### config.mk
export PLATFORM = ihp-sg13g2
export DESIGN_NAME = nn_inference_sequencer
export DESIGN_NICKNAME = d
export VERILOG_FILES = /design/src/rtl/nn_inference_sequencer.sv
export SDC_FILE = /design/constraint.sdc
export NUM_CORES = 1
export LEC_CHECK = 0
export BUFFER_PORTS_ARGS = -buffer_cell sg13g2_buf_2
export CAP_MARGIN = 20
export CORE_MARGIN = 20
export CORE_UTILIZATION = 30
export CTS_CLUSTER_DIAMETER = 50
export DETAILED_ROUTE_END_ITERATION = 7
export GPL_TIMING_DRIVEN = 1
export PLACE_DENSITY = 0.57
export SLEW_MARGIN = 20
export SYNTH_ARGS = -nofsm -noshare
export SYNTH_HDL_FRONTEND = slang
export SYNTH_SLANG_ARGS = --single-unit
### constraint.sdc
create_clock -name clk -period 3.7 [get_ports clk]
set_input_delay 0.74 -clock clk [delete_from_list [all_inputs] [get_ports clk]]
set_output_delay 0.74 -clock clk [all_outputs]
set_load 0.02 [all_outputs]
### src/rtl/nn_inference_sequencer.sv
// Sequences one fully-connected layer over a binarised image: walks every
// (neuron, pixel) pair, accumulates weights of set pixels, tracks the argmax.
module nn_inference_sequencer #(
    parameter int NUM_PIX   = 196,
    parameter int NUM_OUT   = 10,
    parameter int PIX_IDX_W = 8,
    parameter int OUT_IDX_W = 4,
    parameter int W_W       = 8,
    parameter int ACC_W     = 16
) (
    input  logic                 clk,
    input  logic                 reset,
    input  logic                 image_ready,
    output logic [PIX_IDX_W-1:0] pixel_idx,
    output logic [OUT_IDX_W-1:0] neuron_idx,
    input  logic                 pixel_in,
    input  logic [W_W-1:0]       weight_in,
    output logic                 busy,
    output logic                 done,
    output logic [OUT_IDX_W-1:0] class_bcd,
    output logic [ACC_W-1:0]     class_score
);

    localparam logic [PIX_IDX_W-1:0] LAST_PIX = PIX_IDX_W'(NUM_PIX - 1);
    localparam logic [OUT_IDX_W-1:0] LAST_OUT = OUT_IDX_W'(NUM_OUT - 1);
    localparam logic signed [ACC_W-1:0] ACC_MIN = {1'b1, {(ACC_W-1){1'b0}}};
    localparam logic signed [ACC_W-1:0] ACC_MAX = {1'b0, {(ACC_W-1){1'b1}}};

    typedef enum logic [2:0] {
        S_IDLE,
        S_MAC,
        S_DRAIN,
        S_COMPARE,
        S_DONE
    } state_t;

    state_t                  state;
    state_t                  state_n;
    logic                    issue_v;
    logic signed [ACC_W-1:0] acc;
    logic signed [ACC_W-1:0] best_score;
    logic [OUT_IDX_W-1:0]    best_idx;
    logic                    new_best;

    // One extra bit of headroom, then clamp back into the ACC_W range.
    function automatic logic signed [ACC_W-1:0] sat_add(
        input logic signed [ACC_W-1:0] a,
        input logic signed [W_W-1:0]   w
    );
        logic signed [ACC_W:0] sum;
        sum = {a[ACC_W-1], a} + {{(ACC_W+1-W_W){w[W_W-1]}}, w};
        if (sum[ACC_W] != sum[ACC_W-1]) begin
            return sum[ACC_W] ? ACC_MIN : ACC_MAX;
        end
        return sum[ACC_W-1:0];
    endfunction

    assign new_best = acc > best_score;

    always_ff @(posedge clk) begin
        if (reset) begin
            state <= S_IDLE;
        end else begin
            state <= state_n;
        end
    end

    always_comb begin
        state_n = state;
        busy    = 1'b0;
        case (state)
            S_IDLE: begin
                if (image_ready) state_n = S_MAC;
            end
            S_MAC: begin
                busy = 1'b1;
                if (!image_ready)               state_n = S_IDLE;
                else if (pixel_idx == LAST_PIX) state_n = S_DRAIN;
            end
            S_DRAIN: begin
                busy    = 1'b1;
                state_n = image_ready ? S_COMPARE : S_IDLE;
            end
            S_COMPARE: begin
                busy = 1'b1;
                if (!image_ready)                state_n = S_IDLE;
                else if (neuron_idx == LAST_OUT) state_n = S_DONE;
                else                             state_n = S_MAC;
            end
            S_DONE: begin
                if (!image_ready) state_n = S_IDLE;
            end
            default: state_n = S_IDLE;
        endcase
    end

    // Data for an address issued in MAC arrives one cycle later, flagged by issue_v.
    always_ff @(posedge clk) begin
        if (reset) begin
            pixel_idx   <= '0;
            neuron_idx  <= '0;
            issue_v     <= 1'b0;
            acc         <= '0;
            best_score  <= ACC_MIN;
            best_idx    <= '0;
            done        <= 1'b0;
            class_bcd   <= '0;
            class_score <= '0;
        end else begin
            issue_v <= (state == S_MAC) && image_ready;
            if (issue_v && pixel_in) acc <= sat_add(acc, weight_in);
            case (state)
                S_IDLE: begin
                    if (image_ready) begin
                        pixel_idx  <= '0;
                        neuron_idx <= '0;
                        acc        <= '0;
                        best_score <= ACC_MIN;
                        best_idx   <= '0;
                    end
                end
                S_MAC: begin
                    if (image_ready && pixel_idx != LAST_PIX) pixel_idx <= pixel_idx + 1'b1;
                end
                S_COMPARE: begin
                    if (image_ready) begin
                        if (new_best) begin
                            best_score <= acc;
                            best_idx   <= neuron_idx;
                        end
                        if (neuron_idx == LAST_OUT) begin
                            class_bcd   <= new_best ? neuron_idx : best_idx;
                            class_score <= new_best ? acc : best_score;
                            done        <= 1'b1;
                        end else begin
                            neuron_idx <= neuron_idx + 1'b1;
                            pixel_idx  <= '0;
                            acc        <= '0;
                        end
                    end
                end
                S_DONE: begin
                    if (!image_ready) done <= 1'b0;
                end
                default: ;
            endcase
        end
    end

endmodule

==> results of run 1 <==
## metal layers
| metal | track usage [%] | vias to the layer above | part of all wire [%] |
|---|---|---|---|
| Metal5 | 0 | - | 0.024 |
| Metal1 | - | 2221 | - |
| Metal2 | 12.5 | 1890 | 50 |
| Metal3 | 9.18 | 103 | 47 |
| Metal4 | 0.249 | 2 | 3.4 |
## power groups by stage
stage | combinational (mW) | sequential (mW) | clock (mW)
global placement | 0.0875 | 1.09 | 0
detailed placement | 0.0891 | 1.09 | 0
finish | 0.0906 | 1.08 | 0.928
global route | 0.102 | 1.08 | 0.978
floorplan | 0.0729 | 1.09 | 0
CTS | 0.0895 | 1.08 | 0.943
## placed cells by master (no fill, tap or decap)
master	instances
and3_1	10
nand4_1	11
xor2_1	12
buf_1	42
nand3_1	75
inv_1	48
buf_16	16
dfrbpq_1	73
nand2b_1	16
o21ai_1	60
nand2_1	46
nor3_1	19
mux2_1	2
nor4_1	5
or2_2	1
a21oi_1	26
nor2_1	33
a221oi_1	15
nor4_2	1
buf_2	45
a21o_1	8
and2_1	13
a22oi_1	12
tiehi	73
inv_2	1
nor2b_1	9
a21oi_2	1
or2_1	7
nor2_2	1
buf_8	1
or3_1	2
and4_1	4
xnor2_1	17
nand3b_1	1
## final cells by class
class | instances | area [um2]
fill | 1801 | 17400
multi-input combinational | 407 | 3980
sequential | 73 | 3580
clock buffer | 17 | 749
timing repair buffer | 87 | 713
tie | 73 | 530
inverter | 42 | 230
clock inverter | 7 | 38.1
## final timing paths
check                             from                          end  cells after the start
max                       weight_in[0]           acc[12]$_SDFF_PP0_                     11
min reg2reg  class_bcd[0]$_SDFFE_PP0P_    class_bcd[0]$_SDFFE_PP0P_                      2
max reg2reg         acc[12]$_SDFF_PP0_  best_score[14]$_SDFFE_PP0P_                     10
min          class_bcd[0]$_SDFFE_PP0P_    class_bcd[0]$_SDFFE_PP0P_                      2
## cells by family (layout without fill, tap and decap cells)
logic type,after synthesis,in the layout,share of synthesized area (%)
compound gates,122,122,14.7
xor+xnor,29,29,4.98
buf+inv,96,153,10.6
flops,73,73,42.3
mux,2,2,0.429
other cells,1,73,0.0858
simple gates,254,254,26.9
## worst min-delay path, stage by stage, from the launching register on
cell and delay, ns:
dfrbpq_1 0.18, nand2_1 0.03, nand2_1 0.04
## flip-flops by register name (all words and copies together), names as in the netlist
signal,count
acc,16
best_idx,4
best_score,16
class_bcd,4
class_score,16
done,1
issue_v,1
neuron_idx,4
pixel_idx,8
state,3
## through the flow
stage                     power [mW]  setup slack (ns)  hold WS, ns
after floorplan                 1.16              1.58        0.277
after global placement          1.18              1.24        0.271
after detailed placement        1.18              1.14        0.274
after CTS                       2.11              1.40        0.283
after global routing            2.16              1.17        0.309
final                           2.10              1.40        0.283
==> flow_metrics.env, run 1 <==
export IMPL_status="finished, violations left"
export IMPL_violations="max-fanout violations"
export IMPL_fp_dieArea_mm2=0.0432
export IMPL_placed_cell_area_mm2=0.00903
export IMPL_dieHeight_um=208
export IMPL_fin_util_pct=36.0
export IMPL_drv_cap=0
export IMPL_dr_wl_metal4_um=570
export IMPL_dr_pass1_iters=4
export IMPL_grt_max_degree=17
export IMPL_finalWeightedCongestion=0.478
export IMPL_nWellTaps=0
export IMPL_yosysWarnings=1
export IMPL_final_area_mm2=0.00981
export IMPL_syn_cell_area_mm2=0.00846
export IMPL_finClkSkew_ns=0.00498
export IMPL_cp_slowest_cell="a221oi_1"
export IMPL_maxSlewViolCount=0
export IMPL_globalRouteOverflowTotal=0
export IMPL_syn_to_final_growth_pct=16.1
export IMPL_crit_arrival_ns=2.48
export IMPL_insertion_delay_ns=0.30
export IMPL_p_int_mw=1.75
export IMPL_worst_path_buf_inv=3
export IMPL_path_cells="buf_2 > a21o_1 > a221oi_1 > o21ai_1 > a221oi_1 > buf_1 > nand4_1 > buf_1 > a21oi_1 > mux2_1 > nor2_1"
export IMPL_p_comb_share_pct=4.3
export IMPL_final_cells=706
export IMPL_hold_viol=0
export IMPL_synth_flop_cell="dfrbpq_1"
export IMPL_metal3_length_um=7860
export IMPL_antenna_cells=0
export IMPL_endpoint_kind="flip-flop"
export IMPL_tns_ns=0
export IMPL_grt_pass1_wl_um=26700
export IMPL_ctsHoldBuffers=0
export IMPL_startpoint_type="input port"
export IMPL_seqPwrFrac_pct=51.4
export IMPL_htreeDepth=4
export IMPL_min_period_ns=2.30
export IMPL_via_count=4216
export IMPL_port_buffers=45
export IMPL_dp_hpwl_um=13400
export IMPL_critPathMaxFanout=8
export IMPL_final_setup_viol_count=0
export IMPL_fin_crit_sh_pct=62.1
export IMPL_cts_clk_slew_worst_paths_ns=0.03
export IMPL_grt_pass1_vias=4305
export IMPL_antenna_found_initial=0
export IMPL_slew_headroom_pct=77.8
export IMPL_dpl_cell_count=682
export IMPL_critical_path_top_delay_family="compound AO/OA/AOI/OAI gates"
export IMPL_fmax_ghz=0.435
export IMPL_yosys_top_cells_area="dfrbpq_1 (42%), nand3_1 (8.0%), o21ai_1 (6.4%)"
export IMPL_die_width_um=208
export IMPL_core_mm2=0.0272
export IMPL_start_util_pct=31.1
export IMPL_rsz0062_at_grt="false"
export IMPL_io_pins=46
export IMPL_switching_power_mw=0.343
export IMPL_netlist_area_leader_share_pct=42.3
export IMPL_vias_per_cell=5.97
export IMPL_drive_gt1_share_pct=9.49
export IMPL_r2r_slack_ns=1.43
export IMPL_ant_nets=0
export IMPL_synth_largest_area_cell="dfrbpq_1"
export IMPL_track_usage_pct=5.39
export IMPL_drt_wl_total_um=16800
export IMPL_vdd_ir_drop_max_v=0.00268
export IMPL_clkPwrFrac_pct=44.2
export IMPL_crit_type="in2reg"
export IMPL_row_count=43
export IMPL_drt_iter0_markers=183
export IMPL_p_sw_share_pct=16.3
export IMPL_post_cts_resized=0
export IMPL_powerDensity_mw_per_mm2=214
export IMPL_cp_required_ns=3.88
export IMPL_avgSynthCellArea_um2=14.7
export IMPL_leakagePower_nw=1120
export IMPL_synth_commonest_cells="nand3_1 (75), dfrbpq_1 (73), o21ai_1 (60)"
export IMPL_ys_seq_area_share_pct=42.3
export IMPL_cts_setup_buffers=0
export IMPL_drt_metal2_wl_um=8380
export IMPL_nets=713
export IMPL_yosysUniqueCellTypes=35
export IMPL_drv_fanout=1
export IMPL_slowest_delay_ns=0.25
export IMPL_clock_path_buffers=2
export IMPL_hp_class="reg2reg"
export IMPL_cts_sinks=73
export IMPL_worst_pin_slew_ns=0.556
export IMPL_cts_tree="built"
export IMPL_clock_root_buffer="buf_8"
export IMPL_drc=0
export IMPL_yosys_cell_count_top_type="nand3_1"
export IMPL_ys_ff_latch=73
export IMPL_cts_made_buffers=17
export IMPL_postSynthCellCount=577
export IMPL_wire_per_inst_um=23.8
No activity file was read; power rests on OpenSTA's default activity.
==> run 2: changes to the inputs <==
ABC_AREA = 1   (was unset)
clock period = 2.33 ns   (was 3.7 ns; I/O delays follow)
==> run 2 against run 1 <==
  * The run still ends with max-fanout violations unresolved
  * Final cell count increased by 3.8%
  * Sequential cell count is the same
  * Clock power increased by 58%
  * Clock skew increased by 0.016 ns
  * Count of clock-buffer cells in the layout stayed put
  * Critical endpoint is now acc[3]$_SDFF_PP0_
==> flow_metrics.env, run 2 <==
export IMPL_status="finished, violations left"
export IMPL_violations="max-fanout violations"
export IMPL_path_cells="nand2_2 > o21ai_1 > nand2_2 > nand2_2 > nand2b_2 > nand2b_2 > nand3_1 > nand2b_2 > nand4_1 > nand2_2 > nand3_1 > nand2_2 > nand3_1 > nand2_2 > nand2_2 > nand3b_1 > buf_2 > nand2_1 > a21oi_1"
export IMPL_cts_sinks=73
export IMPL_cts_setup_buffers=0
export IMPL_finClkSkew_ns=0.0208
export IMPL_drt_iter0_markers=122
export IMPL_port_buffers=45
export IMPL_dp_hpwl_um=12500
export IMPL_drive_gt1_share_pct=13.9
export IMPL_fin_crit_sh_pct=83.9
export IMPL_antenna_cells=0
export IMPL_r2r_cells=19
export IMPL_clock_root_buffer="buf_8"
export IMPL_leakagePower_nw=1110
export IMPL_mostFrequentLayoutCell="nand2_1"
export IMPL_rsz0062_at_grt="false"
export IMPL_startpoint_type="flip-flop"
export IMPL_antenna_found_initial=0
export IMPL_finalWeightedCongestion=0.499
export IMPL_total_power_mw=3.45
export IMPL_nWellTaps=0
export IMPL_crit_arrival_ns=2.12
export IMPL_grt_max_degree=17
export IMPL_die_width_um=207
export IMPL_yosys_top_cells_area="dfrbpq_1 (43%), nand2_1 (8.9%), nand3_1 (7.5%)"
export IMPL_fp_dieArea_mm2=0.0426
export IMPL_powerDensity_mw_per_mm2=352
export IMPL_syn_cell_area_mm2=0.00832
export IMPL_avgSynthCellArea_um2=14.0
export IMPL_synth_compound_area_share_pct=13.8
export IMPL_vdd_ir_drop_max_v=0.00818
export IMPL_switching_power_mw=0.613
export IMPL_yosys_cell_count_top_type="nand2_1"
export IMPL_synthXorXnorAreaFrac_pct=3.84
export IMPL_yosysUniqueCellTypes=32
export IMPL_dr_pass1_iters=4
export IMPL_layout_common_cells="nand2_1 (102), dfrbpq_1 (73), tiehi (73)"
export IMPL_globalRouteOverflowTotal=0
export IMPL_final_setup_viol_count=0
export IMPL_via_count=3997
export IMPL_synth_comb_area_leader="simple AND/OR/NAND/NOR gates"
export IMPL_yosysWarnings=1
export IMPL_worst_pin_slew_ns=0.305
export IMPL_hold_depth=2
export IMPL_hold_viol=0
export IMPL_synth_commonest_cells="nand2_1 (102), dfrbpq_1 (73), nand3_1 (69)"
export IMPL_postSynthCellCount=593
export IMPL_hp_class="reg2reg"
export IMPL_ctsHoldBuffers=0
export IMPL_fmax_ghz=0.512
export IMPL_worst_path_buf_inv=1
export IMPL_core_mm2=0.0270
export IMPL_fin_util_pct=36.2
export IMPL_top_regs="acc (16), best_score (16), class_score (16)"
export IMPL_vias_per_cell=5.45
export IMPL_cp_slowest_cell="dfrbpq_1"
export IMPL_cts_tree="built"
export IMPL_cts_clk_slew_worst_paths_ns=0.03
export IMPL_drc=0
export IMPL_ant_nets=0
export IMPL_grt_pass1_wl_um=25500
export IMPL_drt_wl_total_um=15700
export IMPL_io_pins=46
export IMPL_slowest_delay_ns=0.26
export IMPL_ys_ff_latch=73
export IMPL_tns_ns=0
export IMPL_p_int_mw=2.83
export IMPL_cp_required_ns=2.49
export IMPL_wire_per_inst_um=21.4
export IMPL_htreeDepth=4
export IMPL_synth_largest_area_cell="dfrbpq_1"
export IMPL_seqPwrFrac_pct=50.1
export IMPL_critical_path_top_delay_family="simple AND/OR/NAND/NOR gates"
export IMPL_synth_simple_area_share_pct=29.2
export IMPL_cp_depth=19
export IMPL_cpMostUsedCell="nand2_2"
export IMPL_p_sw_share_pct=17.8
export IMPL_netlist_area_leader_share_pct=43.0
export IMPL_grt_pass1_vias=4236
export IMPL_maxSlewViolCount=0
export IMPL_crit_type="reg2reg"
export IMPL_synth_flop_cell="dfrbpq_1"
export IMPL_drv_fanout=1
export IMPL_clkPwrFrac_pct=42.6
export IMPL_row_count=43
export IMPL_drv_cap=0
export IMPL_post_cts_resized=0
export IMPL_cts_made_buffers=17
export IMPL_insertion_delay_ns=0.31
export IMPL_nets=740
export IMPL_track_usage_pct=5.19
export IMPL_synth_area_mux_share_pct=0
export IMPL_p_comb_share_pct=7.2
export IMPL_slew_headroom_pct=87.8
export IMPL_dieHeight_um=207
export IMPL_ys_seq_area_share_pct=43.0
export IMPL_syn_to_final_growth_pct=17.6
export IMPL_start_util_pct=30.8
export IMPL_clock_path_buffers=2
export IMPL_endpoint_kind="flip-flop"
export IMPL_critPathMaxFanout=8
export IMPL_min_period_ns=1.95
run 2: changes by cell type after synthesis, sizes merged, moves of 14 or more:
cell    change
nand2      +75
a221oi     -14
inv        +16
o21ai      -22
buf        -18
a21oi      +41
run 2: worst min-delay path, cell delays in order, from the launching register on:
cell and delay (ns):
dfrbpq_1 0.17, nand2_1 0.04, a21oi_1 0.05
run 2: path summary, 6_finish.rpt:
kind / endpoint / from / slack [ns]
min: class_score[3]$_SDFFE_PP0P_ / class_score[3]$_SDFFE_PP0P_ / 0.30
max: acc[3]$_SDFF_PP0_ / acc[0]$_SDFF_PP0_ / 0.38
min reg2reg: class_score[3]$_SDFFE_PP0P_ / class_score[3]$_SDFFE_PP0P_ / 0.30
max reg2reg: acc[3]$_SDFF_PP0_ / acc[0]$_SDFF_PP0_ / 0.38
run 2: logic make-up (layout without fill, tap and decap cells):
| kind of cell | count (synthesis) | after routing |
|---|---|---|
| xor+xnor | 22 | 22 |
| simple gates | 286 | 286 |
| flops | 73 | 73 |
| compound gates | 117 | 117 |
| buf+inv | 94 | 162 |
| other cells | 1 | 73 |
run 2: routing by layer:
| metal | GRT usage [%] | routed length [um] | vias up |
|---|---|---|---|
| Metal5 | 0 | 0 | - |
| Metal4 | 0 | 87 | 0 |
| Metal3 | 8.68 | 7030 | 17 |
| Metal2 | 12.5 | 8590 | 1756 |
| Metal1 | - | - | 2224 |
run 2: power groups by stage:
stage	sequential [mW]	combinational, mW	clock [mW]
3_5_place_dp	1.74	0.247	0
6_report	1.73	0.250	1.47
3_3_place_gp	1.74	0.246	0
5_1_grt	1.73	0.283	1.55
4_1_cts	1.73	0.248	1.49
2_1_floorplan	1.74	0.203	0
run 2: final cells by class:
cell class / instances / area, um2
fill: 1801 / 17200
multi-input combinational: 425 / 3890
sequential: 73 / 3580
clock buffer: 17 / 749
timing repair buffer: 80 / 675
tie: 73 / 530
inverter: 58 / 319
clock inverter: 7 / 38.1
run 2: stage by stage:
stage,setup WS [ns],hold WS (ns),area (um2),instances
after floorplan,0.420,0.281,8840,665
after detailed placement,0.124,0.297,8990,709
after global placement,0.183,0.294,8990,709
after global routing,0.155,0.304,9780,733
final,0.375,0.300,9780,733
after CTS,0.362,0.305,9780,733
==> run 3: changes to the inputs <==
PLACE_DENSITY = 0.59   (was 0.57)
clock period = 1.7 ns   (was 2.33 ns; I/O delays follow)
==> run 3 against run 2 <==
  * The flow finishes with violations (max-fanout violations, negative setup slack)
  * Global-route usage increased by 0.38 points
  * Sequential cell count unchanged
  * Sequential power up 37%
  * Final cell count up 14%
  * Via count increased by 11%
  * Register-to-register slack got worse by 0.44 ns
  * Critical path depth grew 2
  * Routed wire length grew 8.4%
  * Non-clock buffer count rose by 105
  * Critical path type unchanged
  * Critical endpoint is now acc[5]$_SDFF_PP0_
  * Largest power group unchanged
  * Highest routed layer unchanged
==> flow_metrics.env, run 3 (synthesized netlist as in run 2, its figures left out) <==
export IMPL_row_count=43
export IMPL_leakagePower_nw=1050
export IMPL_htreeDepth=4
export IMPL_top_regs="acc (16), best_score (16), class_score (16)"
export IMPL_cp_required_ns=1.87
export IMPL_fill_cells=1782
export IMPL_wire_per_inst_um=20.3
export IMPL_crit_arrival_ns=1.94
export IMPL_vias_per_cell=5.32
export IMPL_layout_common_cells="buf_1 (117), nand2_1 (92), tiehi (73)"
export IMPL_violations="max-fanout violations, negative setup slack"
export IMPL_p_comb_share_pct=8.9
export IMPL_port_buffers=45
export IMPL_ant_nets=0
export IMPL_finClkSkew_ns=0.00369
export IMPL_grt_max_degree=17
export IMPL_nWellTaps=0
export IMPL_place_ws_ns=-0.242
export IMPL_cts_made_buffers=17
export IMPL_fp_dieArea_mm2=0.0426
export IMPL_status="finished, violations left"
export IMPL_placed_cell_area_mm2=0.00957
export IMPL_grt_pass1_wl_um=27400
export IMPL_dr_pass1_iters=4
export IMPL_cts_tree="built"
export IMPL_hp_class="in2reg"
export IMPL_seq_area_mm2=0.00359
export IMPL_seqPwrFrac_pct=49.3
export IMPL_drc=0
export IMPL_multi_input_area_mm2=0.00403
export IMPL_start_util_pct=30.8
export IMPL_clock_root_buffer="buf_8"
export IMPL_nets=845
export IMPL_hold_viol=0
export IMPL_insertion_delay_ns=0.29
export IMPL_fin_crit_sh_pct=104
export IMPL_dieHeight_um=207
export IMPL_cts_clk_slew_worst_paths_ns=0.03
export IMPL_p_sw_share_pct=17.9
export IMPL_clock_path_buffers=2
export IMPL_drive_gt1_share_pct=19.3
export IMPL_endpoint_kind="flip-flop"
export IMPL_die_width_um=207
export IMPL_dp_hpwl_um=12900
export IMPL_via_count=4455
export IMPL_vdd_ir_drop_max_v=0.0133
export IMPL_startpoint_type="flip-flop"
export IMPL_io_pins=46
export IMPL_powerDensity_mw_per_mm2=442
export IMPL_drv_fanout=1
export IMPL_critPathMaxFanout=5
export IMPL_fin_util_pct=40.3
export IMPL_fmax_ghz=0.567
export IMPL_globalRouteOverflowTotal=0
export IMPL_final_setup_viol_count=17
export IMPL_crit_type="reg2reg"
export IMPL_mostFrequentLayoutCell="buf_1"
export IMPL_maxSlewViolCount=0
export IMPL_drt_iter0_markers=198
export IMPL_drt_wl_total_um=17000
export IMPL_grt_pass1_vias=4423
export IMPL_worst_pin_slew_ns=0.312
export IMPL_rsz0062_at_grt="true"
export IMPL_setup_slack_ns=-0.0632
export IMPL_antenna_found_initial=0
export IMPL_ctsHoldBuffers=0
export IMPL_drv_cap=0
export IMPL_core_mm2=0.0270
export IMPL_cts_sinks=73
export IMPL_syn_to_final_growth_pct=30.7
export IMPL_slew_headroom_pct=87.6
export IMPL_finalWeightedCongestion=0.493
export IMPL_final_area_mm2=0.0109
export IMPL_clkPwrFrac_pct=41.9
export IMPL_antenna_cells=0
export IMPL_track_usage_pct=5.57
export IMPL_min_period_ns=1.76
export IMPL_p_int_mw=3.94
export IMPL_switching_power_mw=0.860
run 3: area by class of cell:
| class | count | area share (%) |
|---|---|---|
| Tie cell | 73 | 4.87 |
| Clock inverter | 7 | 0.351 |
| Clock buffer | 17 | 6.89 |
| Sequential cell | 73 | 33.0 |
| Multi-Input combinational cell | 425 | 37.1 |
| Timing Repair Buffer | 185 | 14.8 |
| Inverter | 58 | 3.02 |
run 3: worst paths after layout:
path / from / endpoint / cells past startpoint / slack [ns]
worst min-delay path: reset / done$_SDFFE_PP0P_ / 2 / 0.22
worst min register to register: class_score[12]$_SDFFE_PP0P_ / class_score[12]$_SDFFE_PP0P_ / 2 / 0.30
worst max-delay path: acc[1]$_SDFF_PP0_ / acc[5]$_SDFF_PP0_ / 21 / -0.06
worst max register to register: acc[1]$_SDFF_PP0_ / acc[5]$_SDFF_PP0_ / 21 / -0.06
run 3: power groups by stage:
stage,Clock (mW),Sequential (mW),Combinational (mW)
global route,2.13,2.37,0.478
global placement,0,2.38,0.378
detailed placement,0,2.38,0.379
finish,2.01,2.37,0.425
CTS,2.06,2.36,0.388
floorplan,0,2.38,0.278
run 3: repair_timing:
action	in CTS	in global routing
resized for setup	9	41
setup buffers	33	10
pin swaps	6	18
endpoints found under the setup margin	35	58
run 3: metal layers:
| metal | vias up | GRT usage, % | wire (um) |
|---|---|---|---|
| Metal2 | 1942 | 14.0 | 9240 |
| Metal3 | 84 | 8.82 | 7440 |
| Metal1 | 2429 | - | - |
| Metal5 | - | 0 | 0 |
| Metal4 | 0 | 0.0210 | 344 |
run 3: critical path: stages, from the launching register on:
cell,delay [ns]
dfrbpq_2,0.22
nor2_2,0.05
o21ai_1,0.14
nand2_2,0.09
nand2_2,0.04
nand2b_2,0.05
nand2b_2,0.04
nand3_1,0.11
buf_1,0.10
buf_1,0.06
buf_1,0.06
buf_1,0.07
buf_1,0.07
buf_2,0.07
buf_1,0.06
buf_1,0.06
buf_1,0.06
buf_1,0.06
buf_1,0.06
nor2b_2,0.08
nand2_2,0.04
a21oi_2,0.04
run 3: through the flow:
step                hold WS, ns  power [mW]  setup TNS [ns]  std cells
floorplan                 0.281        2.66          -0.838        665
global placement          0.293        2.76           -2.45        774
detailed placement        0.292        2.76           -3.63        774
CTS                       0.197        4.81         -0.0170        831
global route              0.212        4.97           -8.64        838
finish                    0.217        4.80          -0.670        838
